===== src/rtl/morse_keyer_q.sv =====
// -----------------------------------------------------------------------------
// morse_keyer_q
//
// Morse keyer for the button/LED encoder board. The red button steps a
// pending symbol index (A-Z, 0-9), blue queues it, and green aborts playback
// and flushes the queue. Queued symbols are keyed out on red_led with standard
// Morse timing taken from an internal code ROM.
//
// Parameters:
//   UNIT_CYCLES  clock cycles per Morse time unit (>= 2)
//   MAX_LEN      element slots per ROM entry (>= 5), patterns zero-extended
//   FIFO_DEPTH   queued characters (power of 2, >= 2)
//
// Optional feature macro: MORSE_WORD_GAP_EN
//   Defined   -> a character gap entered with an empty queue lasts 7 units.
//   Undefined -> the character gap is always 3 units.
//
// Ports:
//   clk        in   single clock, rising edge
//   rst        in   asynchronous active-low reset
//   red_btn    in   rising edge: increment pending index (35 wraps to 0)
//   blue_btn   in   rising edge: enqueue pending index
//   green_btn  in   rising edge: abort playback, flush queue
//   sym_o      out  pending symbol index
//   fifo_level out  queued character count
//   red_led    out  key output, high during marks only
//   blue_led   out  busy, high whenever the FSM is not idle
//   green_led  out  queue full
//   dbg_state  out  current FSM state encoding
// -----------------------------------------------------------------------------
module morse_keyer_q #(
   parameter int UNIT_CYCLES = 8,
   parameter int MAX_LEN     = 5,
   parameter int FIFO_DEPTH  = 4
) (
   input  logic                          clk,
   input  logic                          rst,
   input  logic                          red_btn,
   input  logic                          blue_btn,
   input  logic                          green_btn,
   output logic [5:0]                    sym_o,
   output logic [$clog2(FIFO_DEPTH):0]   fifo_level,
   output logic                          red_led,
   output logic                          blue_led,
   output logic                          green_led,
   output logic [2:0]                    dbg_state
);

   localparam int AW = $clog2(FIFO_DEPTH);
   localparam int LW = AW + 1;
   localparam int TW = $clog2(7 * UNIT_CYCLES);

   localparam logic [TW-1:0] T_ONE   = TW'(UNIT_CYCLES - 1);
   localparam logic [TW-1:0] T_THREE = TW'(3 * UNIT_CYCLES - 1);
`ifdef MORSE_WORD_GAP_EN
   localparam logic [TW-1:0] T_SEVEN = TW'(7 * UNIT_CYCLES - 1);
`endif

   typedef enum logic [2:0] {
      S_IDLE  = 3'd0,
      S_LOAD  = 3'd1,
      S_MARK  = 3'd2,
      S_SPACE = 3'd3,
      S_CGAP  = 3'd4
   } state_t;

   // Handshake note: there is no valid/ready pair on this block. Button
   // events are single-cycle edge strobes (btn & ~prev) that act on the clock
   // edge that samples them; the queue accepts a push only when not full and
   // offers a pop only to the idle FSM, so producer and consumer never stall.

   // ---------------------------------------------------------------------------
   // Button edge detection
   // ---------------------------------------------------------------------------
   logic red_prev, blue_prev, green_prev;
   logic red_edge, blue_edge, green_edge;

   always_ff @(posedge clk or negedge rst) begin
      if (!rst) begin
         red_prev   <= 1'b0;
         blue_prev  <= 1'b0;
         green_prev <= 1'b0;
      end else begin
         red_prev   <= red_btn;
         blue_prev  <= blue_btn;
         green_prev <= green_btn;
      end
   end

   assign red_edge   = red_btn   & ~red_prev;
   assign blue_edge  = blue_btn  & ~blue_prev;
   assign green_edge = green_btn & ~green_prev;

   // ---------------------------------------------------------------------------
   // Pending symbol index. Green does not touch it. On a red+blue edge the
   // push below captures the old value because both use the registered index.
   // ---------------------------------------------------------------------------
   logic [5:0] sym_q;

   always_ff @(posedge clk or negedge rst) begin
      if (!rst) begin
         sym_q <= 6'd0;
      end else if (red_edge) begin
         sym_q <= (sym_q == 6'd35) ? 6'd0 : sym_q + 6'd1;
      end
   end

   assign sym_o = sym_q;

   // ---------------------------------------------------------------------------
   // Character FIFO
   // ---------------------------------------------------------------------------
   state_t         state_q, state_d;
   logic [5:0]     mem [FIFO_DEPTH];
   logic [AW-1:0]  wr_ptr, rd_ptr;
   logic [LW-1:0]  level_q;
   logic           fifo_full, fifo_empty;
   logic           push, pop;
   logic [5:0]     cur_sym;

   assign fifo_full  = (level_q == LW'(FIFO_DEPTH));
   assign fifo_empty = (level_q == '0);

   // Green wins over everything: a coincident blue edge is discarded and no
   // pop is taken, the flush below empties the queue instead.
   assign push = blue_edge & ~fifo_full & ~green_edge;
   assign pop  = (state_q == S_IDLE) & ~fifo_empty & ~green_edge;

   always_ff @(posedge clk) begin
      if (push) begin
         mem[wr_ptr] <= sym_q;
      end
   end

   always_ff @(posedge clk or negedge rst) begin
      if (!rst) begin
         wr_ptr  <= '0;
         rd_ptr  <= '0;
         level_q <= '0;
      end else if (green_edge) begin
         wr_ptr  <= '0;
         rd_ptr  <= '0;
         level_q <= '0;
      end else begin
         if (push) wr_ptr <= wr_ptr + AW'(1);
         if (pop)  rd_ptr <= rd_ptr + AW'(1);
         case ({push, pop})
            2'b10:   level_q <= level_q + LW'(1);
            2'b01:   level_q <= level_q - LW'(1);
            default: level_q <= level_q;
         endcase
      end
   end

   assign fifo_level = level_q;
   assign green_led  = fifo_full;

   // ---------------------------------------------------------------------------
   // Code ROM: {len[2:0], pat[4:0]}, first element in bit 0, 1 = dash.
   // ---------------------------------------------------------------------------
   function automatic logic [7:0] rom_entry(input logic [5:0] idx);
      case (idx)
         6'd0:    rom_entry = {3'd2, 5'b00010}; // A .-
         6'd1:    rom_entry = {3'd4, 5'b00001}; // B -...
         6'd2:    rom_entry = {3'd4, 5'b00101}; // C -.-.
         6'd3:    rom_entry = {3'd3, 5'b00001}; // D -..
         6'd4:    rom_entry = {3'd1, 5'b00000}; // E .
         6'd5:    rom_entry = {3'd4, 5'b00100}; // F ..-.
         6'd6:    rom_entry = {3'd3, 5'b00011}; // G --.
         6'd7:    rom_entry = {3'd4, 5'b00000}; // H ....
         6'd8:    rom_entry = {3'd2, 5'b00000}; // I ..
         6'd9:    rom_entry = {3'd4, 5'b01110}; // J .---
         6'd10:   rom_entry = {3'd3, 5'b00101}; // K -.-
         6'd11:   rom_entry = {3'd4, 5'b00010}; // L .-..
         6'd12:   rom_entry = {3'd2, 5'b00011}; // M --
         6'd13:   rom_entry = {3'd2, 5'b00001}; // N -.
         6'd14:   rom_entry = {3'd3, 5'b00111}; // O ---
         6'd15:   rom_entry = {3'd4, 5'b00110}; // P .--.
         6'd16:   rom_entry = {3'd4, 5'b01011}; // Q --.-
         6'd17:   rom_entry = {3'd3, 5'b00010}; // R .-.
         6'd18:   rom_entry = {3'd3, 5'b00000}; // S ...
         6'd19:   rom_entry = {3'd1, 5'b00001}; // T -
         6'd20:   rom_entry = {3'd3, 5'b00100}; // U ..-
         6'd21:   rom_entry = {3'd4, 5'b01000}; // V ...-
         6'd22:   rom_entry = {3'd3, 5'b00110}; // W .--
         6'd23:   rom_entry = {3'd4, 5'b01001}; // X -..-
         6'd24:   rom_entry = {3'd4, 5'b01101}; // Y -.--
         6'd25:   rom_entry = {3'd4, 5'b00011}; // Z --..
         6'd26:   rom_entry = {3'd5, 5'b11111}; // 0 -----
         6'd27:   rom_entry = {3'd5, 5'b11110}; // 1 .----
         6'd28:   rom_entry = {3'd5, 5'b11100}; // 2 ..---
         6'd29:   rom_entry = {3'd5, 5'b11000}; // 3 ...--
         6'd30:   rom_entry = {3'd5, 5'b10000}; // 4 ....-
         6'd31:   rom_entry = {3'd5, 5'b00000}; // 5 .....
         6'd32:   rom_entry = {3'd5, 5'b00001}; // 6 -....
         6'd33:   rom_entry = {3'd5, 5'b00011}; // 7 --...
         6'd34:   rom_entry = {3'd5, 5'b00111}; // 8 ---..
         6'd35:   rom_entry = {3'd5, 5'b01111}; // 9 ----.
         default: rom_entry = {3'd1, 5'b00000};
      endcase
   endfunction

   logic [7:0]         rom_word;
   logic [2:0]         rom_len;
   logic [MAX_LEN-1:0] rom_pat;

   assign rom_word = rom_entry(cur_sym);
   assign rom_len  = rom_word[7:5];
   assign rom_pat  = MAX_LEN'(rom_word[4:0]);

   // ---------------------------------------------------------------------------
   // Element sequencer
   // ---------------------------------------------------------------------------
   logic [MAX_LEN-1:0] pat_q;
   logic [2:0]         elem_cnt;
   logic [TW-1:0]      tmr_q;
   logic               tmr_load;
   logic [TW-1:0]      tmr_val;
   logic [TW-1:0]      gap_val;
   logic               tmr_done;

   assign tmr_done = (tmr_q == '0);

`ifdef MORSE_WORD_GAP_EN
   // Decided once at CGAP entry; a later push cannot shorten the loaded gap.
   assign gap_val = fifo_empty ? T_SEVEN : T_THREE;
`else
   assign gap_val = T_THREE;
`endif

   // State register
   always_ff @(posedge clk or negedge rst) begin
      if (!rst) begin
         state_q <= S_IDLE;
      end else begin
         state_q <= state_d;
      end
   end

   // Next-state and unit-timer load selection
   always_comb begin
      state_d  = state_q;
      tmr_load = 1'b0;
      tmr_val  = '0;
      if (green_edge) begin
         state_d = S_IDLE;
      end else begin
         case (state_q)
            S_IDLE: begin
               if (!fifo_empty) state_d = S_LOAD;
            end
            S_LOAD: begin
               state_d  = S_MARK;
               tmr_load = 1'b1;
               tmr_val  = rom_pat[0] ? T_THREE : T_ONE;
            end
            S_MARK: begin
               if (tmr_done) begin
                  tmr_load = 1'b1;
                  if (elem_cnt > 3'd1) begin
                     state_d = S_SPACE;
                     tmr_val = T_ONE;
                  end else begin
                     state_d = S_CGAP;
                     tmr_val = gap_val;
                  end
               end
            end
            S_SPACE: begin
               // pat_q was shifted on MARK exit, so bit 0 is the next element
               if (tmr_done) begin
                  state_d  = S_MARK;
                  tmr_load = 1'b1;
                  tmr_val  = pat_q[0] ? T_THREE : T_ONE;
               end
            end
            S_CGAP: begin
               if (tmr_done) state_d = S_IDLE;
            end
            default: state_d = S_IDLE;
         endcase
      end
   end

   // Datapath: popped symbol, element pattern/count and unit timer
   always_ff @(posedge clk or negedge rst) begin
      if (!rst) begin
         cur_sym  <= 6'd0;
         pat_q    <= '0;
         elem_cnt <= 3'd0;
         tmr_q    <= '0;
      end else begin
         if (pop) cur_sym <= mem[rd_ptr];

         if (green_edge) begin
            tmr_q <= '0;
         end else if (tmr_load) begin
            tmr_q <= tmr_val;
         end else if (!tmr_done) begin
            tmr_q <= tmr_q - TW'(1);
         end

         if (!green_edge) begin
            if (state_q == S_LOAD) begin
               pat_q    <= rom_pat;
               elem_cnt <= rom_len;
            end else if (state_q == S_MARK && tmr_done) begin
               pat_q    <= pat_q >> 1;
               elem_cnt <= elem_cnt - 3'd1;
            end
         end
      end
   end

   // Outputs decoded from the state register only, so an async reset drops
   // the key immediately.
   always_comb begin
      red_led   = (state_q == S_MARK);
      blue_led  = (state_q != S_IDLE);
      dbg_state = state_q;
   end

endmodule


===== config.mk =====
export PLATFORM = asap7
export DESIGN_NAME = morse_keyer_q
export DESIGN_NICKNAME = d
export VERILOG_FILES = /design/src/rtl/morse_keyer_q.sv
export SDC_FILE = /design/constraint.sdc
export NUM_CORES = 1
export LEC_CHECK = 0
export BUFFER_PORTS_ARGS = -buffer_cell BUFx2_ASAP7_75t_R
export CORE_MARGIN = 0.5
export CORE_UTILIZATION = 65
export CORNER = TC
export DETAILED_ROUTE_END_ITERATION = 10
export PLACE_DENSITY = 0.82
export SLEW_MARGIN = 10
export SYNTH_ARGS = -nofsm -noshare
export SYNTH_HDL_FRONTEND = slang
export SYNTH_SLANG_ARGS = --single-unit
export TNS_END_PERCENT = 5

===== constraint.sdc =====
# times in ps, capacitances in fF
create_clock -name clk -period 451 [get_ports clk]
set_clock_uncertainty 10 [all_clocks]
set_input_delay 90.2 -clock clk [delete_from_list [all_inputs] [get_ports clk]]
set_output_delay 90.2 -clock clk [all_outputs]
set_load 5 [all_outputs]

==> results of run 1 <==
## logic make-up after synthesis
logic type                 after synthesis  share of synthesized area, %
xor gates and xnor gates                11                         3.233
adders and majority gates                1                        0.2404
other                                    1                       0.08015
and+or+nand+nor                        138                         23.75
buffers and inverters                   67                         7.614
AOI/OAI and AO/OA                      128                         25.17
DFF                                     63                         39.91
## critical path, delay by kind of cell, from the launching register on
kind          cells  cell delay, ps
flops             1              97
simple gates      1              33
buf+inv           2              60
## per-layer routing
metal	global-route usage, %	share of wire, %	up-vias	routed length, um
M6	0	0	0	0
M1	-	-	1448	-
M2	25.85	35	2056	319
M4	2.423	8.6	26	78
M5	3.058	2.3	0	21
M7	0	0	-	0
M3	24.73	54	217	487
## cell usage after synthesis, types with 2 or more instances
| cell type | count | area, um^2 |
|---|---|---|
| AND4x1_ASAP7_75t_R | 6 | 0.6124 |
| NOR2x1_ASAP7_75t_R | 18 | 1.575 |
| DFFHQNx1_ASAP7_75t_R | 24 | 6.998 |
| AOI211x1_ASAP7_75t_R | 2 | 0.3499 |
| AOI21x1_ASAP7_75t_R | 14 | 1.633 |
| AND3x4_ASAP7_75t_R | 2 | 0.4082 |
| NAND2x1_ASAP7_75t_R | 44 | 3.849 |
| BUFx3_ASAP7_75t_R | 8 | 0.6998 |
| BUFx2_ASAP7_75t_R | 18 | 1.312 |
| XNOR2x2_ASAP7_75t_R | 9 | 1.443 |
| DFFASRHQNx1_ASAP7_75t_R | 39 | 14.78 |
| AND2x2_ASAP7_75t_R | 21 | 1.837 |
| OR5x1_ASAP7_75t_R | 2 | 0.2333 |
| AO21x1_ASAP7_75t_R | 32 | 2.799 |
| OR3x1_ASAP7_75t_R | 13 | 1.137 |
| OA211x2_ASAP7_75t_R | 23 | 2.683 |
| OAI22x1_ASAP7_75t_R | 2 | 0.2916 |
| AO21x2_ASAP7_75t_R | 2 | 0.2041 |
| OA21x2_ASAP7_75t_R | 36 | 3.674 |
| INVx1_ASAP7_75t_R | 37 | 1.618 |
| OR2x2_ASAP7_75t_R | 4 | 0.3499 |
| XOR2x2_ASAP7_75t_R | 2 | 0.3208 |
| AO32x1_ASAP7_75t_R | 4 | 0.4666 |
| OAI21x1_ASAP7_75t_R | 9 | 1.050 |
| OR4x1_ASAP7_75t_R | 6 | 0.6124 |
| AND3x1_ASAP7_75t_R | 17 | 1.487 |
## final timing paths
kind / from / to / slack (ps) / cells past startpoint
setup / recovery: dbg_state[1] / red_led / 96 / 3
hold / removal: green_btn / green_prev / 16 / 1
setup reg to reg: cur_sym[4] / pat_q[2] / 113 / 6
hold reg to reg: pat_q[1] / pat_q[1] / 48 / 1
max in group asynchronous: rst / fifo_level[1] / 344 / 1
min in group asynchronous: rst / sym_o[1] / 41 / 1
## placed cells by master, fill, tap and decap left out, drive strengths merged, types with 6 or more instances in the layout
cell type  instances
AND2              22
AND3              19
AND4               7
AO21              34
AOI21             14
BUF               37
DFFASRHQN         39
DFFHQN            24
INV               41
NAND2             45
NOR2              18
OA21              36
OA211             23
OAI21              9
OR3               13
OR4                6
TIEHI             39
XNOR2              9
## area by class of cell
| type | count | area, um^2 | share of cell area, % |
|---|---|---|---|
| tap | 66 | 1.925 | 3.262 |
| inverter | 39 | 1.764 | 2.990 |
| multi-input combinational | 278 | 28.59 | 48.46 |
| clock inverter | 2 | 0.1458 | 0.2471 |
| tie | 39 | 1.706 | 2.891 |
| timing repair buffer | 23 | 1.735 | 2.940 |
| sequential | 63 | 21.78 | 36.92 |
| clock buffer | 14 | 1.356 | 2.298 |
## power by group through the flow
stage / Combinational (mW) / Clock (mW) / Sequential, mW
3_3_place_gp: 0.511 / 0 / 0.374
3_5_place_dp: 0.517 / 0 / 0.376
4_1_cts: 0.519 / 0.108 / 0.370
6_report: 0.520 / 0.108 / 0.371
2_1_floorplan: 0.525 / 0 / 0.327
5_1_grt: 0.542 / 0.113 / 0.377
## registers in the layout (all words and copies together), names as in the netlist, 2 cells and up
register	count
sym_o	6
dbg_state	3
wr_ptr	2
fifo_level	3
tmr_q	6
mem	24
cur_sym	6
elem_cnt	3
rd_ptr	2
pat_q	5
## per-stage QoR
step | instances | area, um^2 | setup slack, ps | utilization (%) | hold WS (ps)
2_1_floorplan | 447 | 56.24 | 147.7 | - | 44.98
3_3_place_gp | 508 | 57.50 | 121.9 | 71.14 | 46.37
3_5_place_dp | 508 | 57.50 | 117.6 | 71.14 | 48.22
4_1_cts | 524 | 59.01 | 97.07 | 73.00 | 14.44
5_1_grt | 524 | 59.01 | 86.39 | 73.00 | 9.353
6_report | 524 | 59.01 | 95.52 | 73.00 | 15.84
==> results summary, run 1 <==
The run finished with clean final reports. The final hold violation count is 0. The overall routed net length is 907 um.

The initial detailed-routing violation count came out at 138. The kind of end point of the critical path is a primary output. Dividing the detail-routed wire length by the instance count gives 1.731 um.

Synthesis instantiated between 40 and 50 different standard cells from the library. The global-route wire length before repair is 1496 um. Once detail routing completed, the nets flagged for antenna violations numbered 0. The critical path is of the reg2out type.

Post-CTS timing repair inserted 0 buffers for setup. Walking the worst path, the cells encountered are INVx2 > AND3x4 > BUFx2. The number of placement rows came out at 33. The initial utilization of the core area, before any placement, comes to 67.51%. The number of hold buffers added after CTS is 0.

The number of nets in the layout is 458. The count of final max-slew check failures came to 0. The tool flagged a number of max-cap violations equal to 0. The worst path uses roughly four fifths of the clock period.

The placeable core region is 80.83 um^2. The total number of yosys warnings came out at 1. The arrival time at the worst endpoint is roughly 260 ps. Setup violations remaining at the end of the flow were counted as 0. The portion of total power attributed to combinational logic came out at a little over half. The most used flip-flop cell after synthesis is DFFASRHQNx1_ASAP7_75t_R. The total of cells resized after clock tree synthesis came out at 0.

In this run the cell area of the synthesized design comes to 54.57 um^2. The via-per-instance ratio is about 7. The instance count of the mapped netlist came out at about 410.

Measured against its own limit, the worst slew margin works out to 43.26%. The final sum of negative setup slack came out at 0 ps. The mean instance size in the synthesized netlist is 0.1334 um^2. The net switching component of the power came out at 0.4057 mW. The routed layout has about 3700 vias. The clock network is responsible for 10.8% of the overall power.

The number of H-tree branching levels is 3. The slowest library cell on the worst path is DFFASRHQNx1_ASAP7_75t_R. Clock tree synthesis found a total of 63 sinks. The die area came out at just over 100 um^2. The first-pass iteration count of the detailed router is 4. The congestion estimate from routability-driven global placement came to 0.5493. The number of global-route vias before repair came to 3315. The worst path in the final design needs a cycle of around 360 ps, including I/O delays and setup.

At the pin with the least slew margin, the transition time is 181.6 ps. 20 I/O pins were placed. In the global route stage, overall resource usage came out at 11.51%. The clock-pin transition on the worst setup and hold timing paths came out at between 30 and 40 ps. The clock tree from TritonCTS is built. The data required time of the worst path came out at 351 ps. The maximum fanout along the worst path came out at 7.

The die is 10.16 um tall. For the worst-skew pair, the clock arrives at the later sink with an insertion delay of 63 ps. The worst-case IR drop observed on VDD is 3736 uV. The internal power came out at 0.5928 mW.

The maximum single-stage delay on the critical path is 97 ps. The synthesized design contains 63 register bits. The antenna cell count is 0.

The count of buffers from port buffering is 19. STA classifies the critical path startpoint as a register. In the routed design, unresolved DRC markers number 0. After filler insertion, the fill cell instance count of the layout stands at 436. The fraction of final layout cells sized beyond drive strength 1 came out at 32.10%.

Dividing total power by cell area gives a power density of 16920 nW/um^2. The longest clock path from root to sink contains 2 buffers. The relative area change from synthesis to final layout is 8.122%. The x dimension of the die came out at 10.16 um. Setup repair after global routing left no endpoint under its margin. For this design the static power due to leakage is between 40 and 50 nW. Entering global routing, the biggest net connects 40 pins. The proportion of total power due to net switching is 40.63%. The completed layout was analyzed and its total power is 0.9985 mW. After legalization and detailed placement, the total HPWL measured 645.5 um.

The register share of total power is 37.1%. In this run the worst hold path is classified as in2reg. The buffer type at the clock tree root is BUFx2_ASAP7_75t_R.

Counting flops with an async set or reset pin after synthesis yields a share of approximately three fifths. The total overflow reported by the global router is 0. For this run, the top clock speed supported by timing is about 2800 MHz. The share of the yosys chip area belonging to registers came out at 39.91%. The CTS buffer count came out at 9.
Power figures use the tool's default switching activity.
==> run 2, diff against run 1 <==
Settings changed: CORE_UTILIZATION 65 to 56, PLACE_DENSITY 0.82 to 0.75.
Clock period 451 ps to 319 ps, I/O delays scaled along.
==> run 2 against run 1 <==
Against the previous run: via count is 2.5% higher; worst setup slack worse by 80 ps; die area is 14% higher; global-route usage is 1.4 points lower.
==> results summary, run 2 (same netlist as run 1, synthesis figures left out) <==
Dividing the detail-routed via count by the number of cells gives 6.923. The critical path in this run is classified as reg2out. The number of global-route vias before repair came to between 3000 and 4000. TritonCTS built the clock tree.

In this run the number of H-tree levels came out at 3. For this run the aggregate overflow at the end of global routing stands at 0. The data required time of the worst path came out at 245 ps. The initial detailed-routing violation count is 74.

The die is 10.87 um tall. The capturing instance or port of the critical path is red_led. Clock latency on the worst-skew pair, taken at its later pin, is 64 ps. Dividing the detail-routed wire length by the instance count gives 1.694 um. In this run the worst setup path begins at dbg_state[0]. The x dimension of the die came out at 10.87 um. The number of nets in the layout is approximately 480.

The total number of vias is 3842. The count of buffers from port buffering is 19. Setup slack on the critical path of the routed design comes to between 15 and 20 ps. The number of clock sinks came out at 63. The maximum single-stage delay on the critical path came out at 96 ps. The number of fillers in the final layout is 513. The design draws around 1.5 mW. The count of nets left with antenna violations once routing finished came out at 0. The clock network power share came out at 11.5%. The global-route wire length before repair came out at roughly 1600 um. The CTS buffer count is 9. Entering global routing, the biggest net connects 40 pins.

The library cells used most frequently in the layout, excluding fill and tap cells, are NAND2x1_ASAP7_75t_R (44), DFFASRHQNx1_ASAP7_75t_R (39), TIEHIx1_ASAP7_75t_R (39). Row generation in the floorplan step produced 36 rows. The worst hold margin came out at 17.32 ps.

The most common cell after layout, fill and taps aside is NAND2x1_ASAP7_75t_R. The worst register-to-register path ends at elem_cnt[1]. The run finished with clean final reports.

The worst path in the final design needs a cycle of 303.8 ps, including I/O delays and setup. During I/O placement, the number of pins put on the boundary was 20. Sequential cells account for 33.0% of the total power.

The total half-perimeter wirelength after legalization and detailed placement came out at between 600 and 700 um. Before CTS, the worst setup slack after placement is 24.09 ps. The root buffer cell chosen for the clock tree is BUFx2_ASAP7_75t_R. The number of DRC violations after detailed routing came out at 0. The portion of total power attributed to combinational logic came out at approximately 56%.

The maximum clock frequency is roughly 3300 MHz. For this design the total switching power over the nets is 0.5942 mW. The kind of start point of the critical path is a register. Clock-pin slew was measured on the worst setup and hold paths at 37 ps.

Together, buffers and inverters on the worst path number 1. The ratio of total power to cell area came out at 23860 nW/um^2. The relative area change from synthesis to final layout came out at 12.69%. Setup repair after global routing left no endpoint under its margin.

The proportion of total power due to net switching is roughly two fifths. The number of setup violations in the final report is 0. The category of cells accounting for the largest share of critical-path delay is flip-flops. The period utilization is 95.22%.

The startpoint of the worst-slack reg-to-reg timing path is tmr_q[2]. The antenna cell count came out at 0. The register with the most flip-flops in the layout has 24 of them. The finished layout holds ~560 standard cells, fillers aside.

Global routing consumed, over all layers together, about a tenth of the routing resources. The placed instance count is 530. The worst supply voltage drop on vdd came out at 7320 uV. The first-pass iteration count of the detailed router is 3. The path category of the worst min-delay check is in2async.

Cells with a size suffix above 1 make up around 36% of the layout. The register bank with the most flops is mem. The overall routed net length came out at 940 um.

The actual slew at the worst max-slew pin is 177.4 ps. Traced cell by cell, the critical path runs through AND3x4 > BUFx2. The slowest library cell on the worst path is DFFASRHQNx1_ASAP7_75t_R. The number of maximum-capacitance constraint violations came out at 0. For this configuration, the core starts out at a cell density of 57.13%.

The final hold violation count is 0. The normalized max-slew margin came out at 44.55%. Counting cells, the worst reg-to-reg path comes to 6. The placeable core region came out at 95.53 um^2. The maximum clock insertion buffer count is 2. The die area came out at about 120 um^2. The internal portion of the total power is 0.8734 mW. The final sum of negative setup slack came out at 0 ps. The final weighted congestion in routability-driven placement came out at around 0.55. The leakage power is 44.73 nW. The count of final max-slew check failures came out at 0.

Data on the critical path arrives at its endpoint at 230 ps. The logic depth of the worst path, buffers included is 2. The maximum fanout along the worst path is 4. The flop-to-flop setup slack came out at 16 ps. STA classifies the critical path endpoint as a primary output.
[run 2: worst min-delay path by stage]
stage,startpoint,end,slack [ps],depth (start not counted)
2_1_floorplan,rst,blue_prev,33,0
3_3_place_gp,pat_q[1],pat_q[1],48,1
3_5_place_dp,pat_q[0],pat_q[0],50,1
4_1_cts,red_btn,red_prev,2,2
5_1_grt,blue_btn,blue_prev,15,3
6_report,rst,tmr_q[2],17,1
[run 2: metal layers]
| metal | global-route usage, % | wire (um) |
|---|---|---|
| M7 | 0 | 0 |
| M3 | 21.00 | 491 |
| M6 | 0 | 0 |
| M4 | 1.743 | 64 |
| M5 | 2.879 | 22 |
| M2 | 23.80 | 362 |
[run 2: timing repair]
action | 4_1_cts | 5_1_grt
setup buffers | 2 | 1
setup endpoints to repair | 1 | 2
gates resized for setup | 0 | 0
endpoints found under the hold margin | 3 | 2
hold buffers | 4 | 2
[run 2: power groups by stage]
stage | logic [mW] | registers (mW) | clock network [mW]
after floorplan | 0.742 | 0.463 | 0
after global placement | 0.790 | 0.496 | 0
after detailed placement | 0.798 | 0.498 | 0
after CTS | 0.810 | 0.485 | 0.170
after global routing | 0.853 | 0.492 | 0.176
final | 0.816 | 0.484 | 0.168
[run 2: metrics by stage]
step | utilization (%) | cell area (um^2)
2_1_floorplan | - | 56.24
3_3_place_gp | 61.84 | 59.08
3_5_place_dp | 61.84 | 59.08
4_1_cts | 64.07 | 61.21
5_1_grt | 64.38 | 61.50
6_report | 64.38 | 61.50
[run 2: final cells by class]
type / count / area [um^2] / area share [%]
Clock buffer: 11 / 1.210 / 1.968
Sequential cell: 63 / 21.78 / 35.42
Timing Repair Buffer: 48 / 3.893 / 6.330
Multi-Input combinational cell: 278 / 28.59 / 46.49
Inverter: 39 / 1.764 / 2.869
Tap cell: 72 / 2.100 / 3.414
Tie cell: 39 / 1.706 / 2.774
Clock inverter: 5 / 0.4520 / 0.7349
==> run 3, diff against run 2 <==
Settings changed: CORE_UTILIZATION 56 to 35, PLACE_DENSITY 0.75 to not set, PLACE_DENSITY_LB_ADDON set to 0.3.
==> run 3 against run 2 <==
Against the previous run: register-to-register slack better by 6 ps; count of clock-buffer cells in the layout is 2 higher; clock power up 20%; critical path depth grew 1; via count is 2.7% lower.
==> results summary, run 3 (same netlist as run 1, synthesis figures left out) <==
The flow ran to the end, and the final reports show no timing, DRC or antenna violations. The maximum clock frequency is between 3000 and 4000 MHz. The area of all sequential standard cells is 21.78 um^2. The worst-case IR drop observed on VDD is between 4000 and 5000 uV. In this run, post-CTS hold repair placed 3 buffers. After routing, the total negative slack on setup checks comes to 0 ps.

The buffers plus inverters on the worst setup path came out at 2. Summing all multi-input logic gate instances after layout gives approximately 29 um^2. The overall routed net length came out at 971 um. Once detail routing completed, the nets flagged for antenna violations numbered 0.

After layout, the worst path uses 95.60% of the clock period. Setup repair after global routing left no endpoint under its margin. The normalized max-slew margin came out at 40.31%. The minimum period implied by the final worst setup slack is approximately 300 ps.

The slowest stage of the critical path belongs to the cell DFFASRHQNx1_ASAP7_75t_R. Setup violations remaining at the end of the flow were counted as 0. The die boundary height is 13.49 um. Traced cell by cell, the critical path runs through INVx2 > AND3x4 > BUFx2. The path type of the worst setup path is reg2out. The arrival time at the worst endpoint is 231 ps. The final standard cell utilization of the core is 40.34%.

The total number of vias came out at 3738. The clock tree from TritonCTS is built. Buffers placed on the I/O ports in this run total 19. The number of DRC violations after detailed routing is 0. The fraction of final layout cells sized beyond drive strength 1 came out at between 30% and 40%. The worst setup path is launched from a register.

Ranked by flip-flop count, first place goes to mem. The data required time of the worst path is 245 ps. The most common cell after layout, fill and taps aside is NAND2x1_ASAP7_75t_R. The leakage power came out at 45.36 nW. The initialized floorplan defines 46 standard-cell rows. The number of nets in the layout came out at 479.

The total power is 1.492 mW. The total half-perimeter wirelength after legalization and detailed placement is 706.4 um. The clock-pin transition on the worst setup and hold timing paths came out at 22 ps.

The global-route wire length before repair is ~1600 um. The H-tree was split into 3 levels. The flip-flop count of the largest register, all copies and words added came out at 24.

The die area is 181.9 um^2. The maximum fanout along the worst path came out at 6. The final hold violation count is 0. The I/O pin count came out at 20. The total routing usage reported by global routing is 6.935%. In this design, the stage delay of the slowest critical-path cell is 81 ps.

The later pin in the worst-skew pair is clocked with a latency of 63 ps. The repair_antennas step left the layout with diodes totalling 0. The CTS buffer count is 9.

The relative area change from synthesis to final layout came out at 14.03%. Among cell families on the critical path, the largest total delay comes from flip-flops. Max-cap violations in this run came to 0. After detailed routing, the average wire length per cell comes to 1.701 um. After global routing the overflow that remains totals 0. Buffers added to address setup during post-CTS repair amount to 0. The count of final max-slew check failures was 0.

In this run the standard cell core region covers 154.3 um^2. Fill cells in the final layout number 734. The ratio of total power to cell area is 23980 nW/um^2. Counting every sink on the clock net gives 63. The buffer type at the clock tree root is BUFx4_ASAP7_75t_R. The via-per-instance ratio came out at 6.546. In this run, post-CTS repair resized a total of 0 instances. In this run the worst hold path is classified as in2reg. In this run, the number of DRC markers left after iteration 0 of detailed routing was 88. The maximum clock insertion buffer count is 2. The starting utilization of the core area came out at between 30 and 40%.

The first-pass iteration count of the detailed router is 4. In this run the horizontal extent of the chip is around 13 um. The top cell types in the final layout, fill and taps aside, are NAND2x1_ASAP7_75t_R (44), DFFASRHQNx1_ASAP7_75t_R (39), TIEHIx1_ASAP7_75t_R (39). The pin count of the biggest net entering global routing is 40.

The congestion estimate from routability-driven global placement came to roughly 0.54. The actual slew at the worst max-slew pin came out at 191.0 ps. The number of global-route vias before repair came to 3481. STA classifies the critical path endpoint as a primary output.
-- run 3: changes by cell type in the layout (fill, tap and decap cells not counted) --
cell / change
BUFx10_ASAP7_75t_R: +1
BUFx6f_ASAP7_75t_R: +1
BUFx3_ASAP7_75t_R: -2
INVx6_ASAP7_75t_R: -1
BUFx4f_ASAP7_75t_R: -1
BUFx2_ASAP7_75t_R: -11
BUFx8_ASAP7_75t_R: +1
INVx4_ASAP7_75t_R: -1
BUFx4_ASAP7_75t_R: +9
-- run 3: final timing paths --
path | startpoint | endpoint | slack (ps) | cells past startpoint
setup / recovery | dbg_state[1] | red_led | 14 | 3
hold / removal | blue_btn | blue_prev | 8 | 2
setup reg to reg | tmr_q[2] | elem_cnt[1] | 22 | 6
hold reg to reg | pat_q[1] | pat_q[1] | 46 | 1
max in group asynchronous | rst | fifo_level[2] | 237 | 1
min in group asynchronous | rst | pat_q[4] | 17 | 1
-- run 3: per-stage QoR --
stage                     std cells  hold WS [ps]  instance area (um^2)  setup WS [ps]
after floorplan                 447         32.64                 56.24          15.74
after global placement          552         46.36                 59.95          29.08
after detailed placement        552         47.26                 59.95          28.48
after CTS                       571         5.886                 62.23          10.32
after global routing            571         2.222                 62.23         0.8240
final                           571         8.028                 62.23          14.04
-- run 3: final cells by class --
type | instances | area share (%)
sequential | 63 | 35.00
inverter | 39 | 2.835
multi-input combinational | 278 | 45.95
clock inverter | 3 | 0.3983
tap | 92 | 4.311
tie | 39 | 2.741
timing repair buffer | 44 | 5.858
clock buffer | 13 | 2.905
-- run 3: report_power, final --
| part | switching, mW | internal [mW] | total [mW] |
|---|---|---|---|
| clock | 0.0884 | 0.113 | 0.201 |
| combinational | 0.394 | 0.416 | 0.810 |
| sequential | 0.100 | 0.381 | 0.481 |
-- run 3: per-layer routing --
metal  routed length, um  global-route usage [%]
M2                   404                   15.74
M7                     0                       0
M4                    56                   2.411
M5                    16                   1.614
M3                   494                   14.04
M6                     0                       0
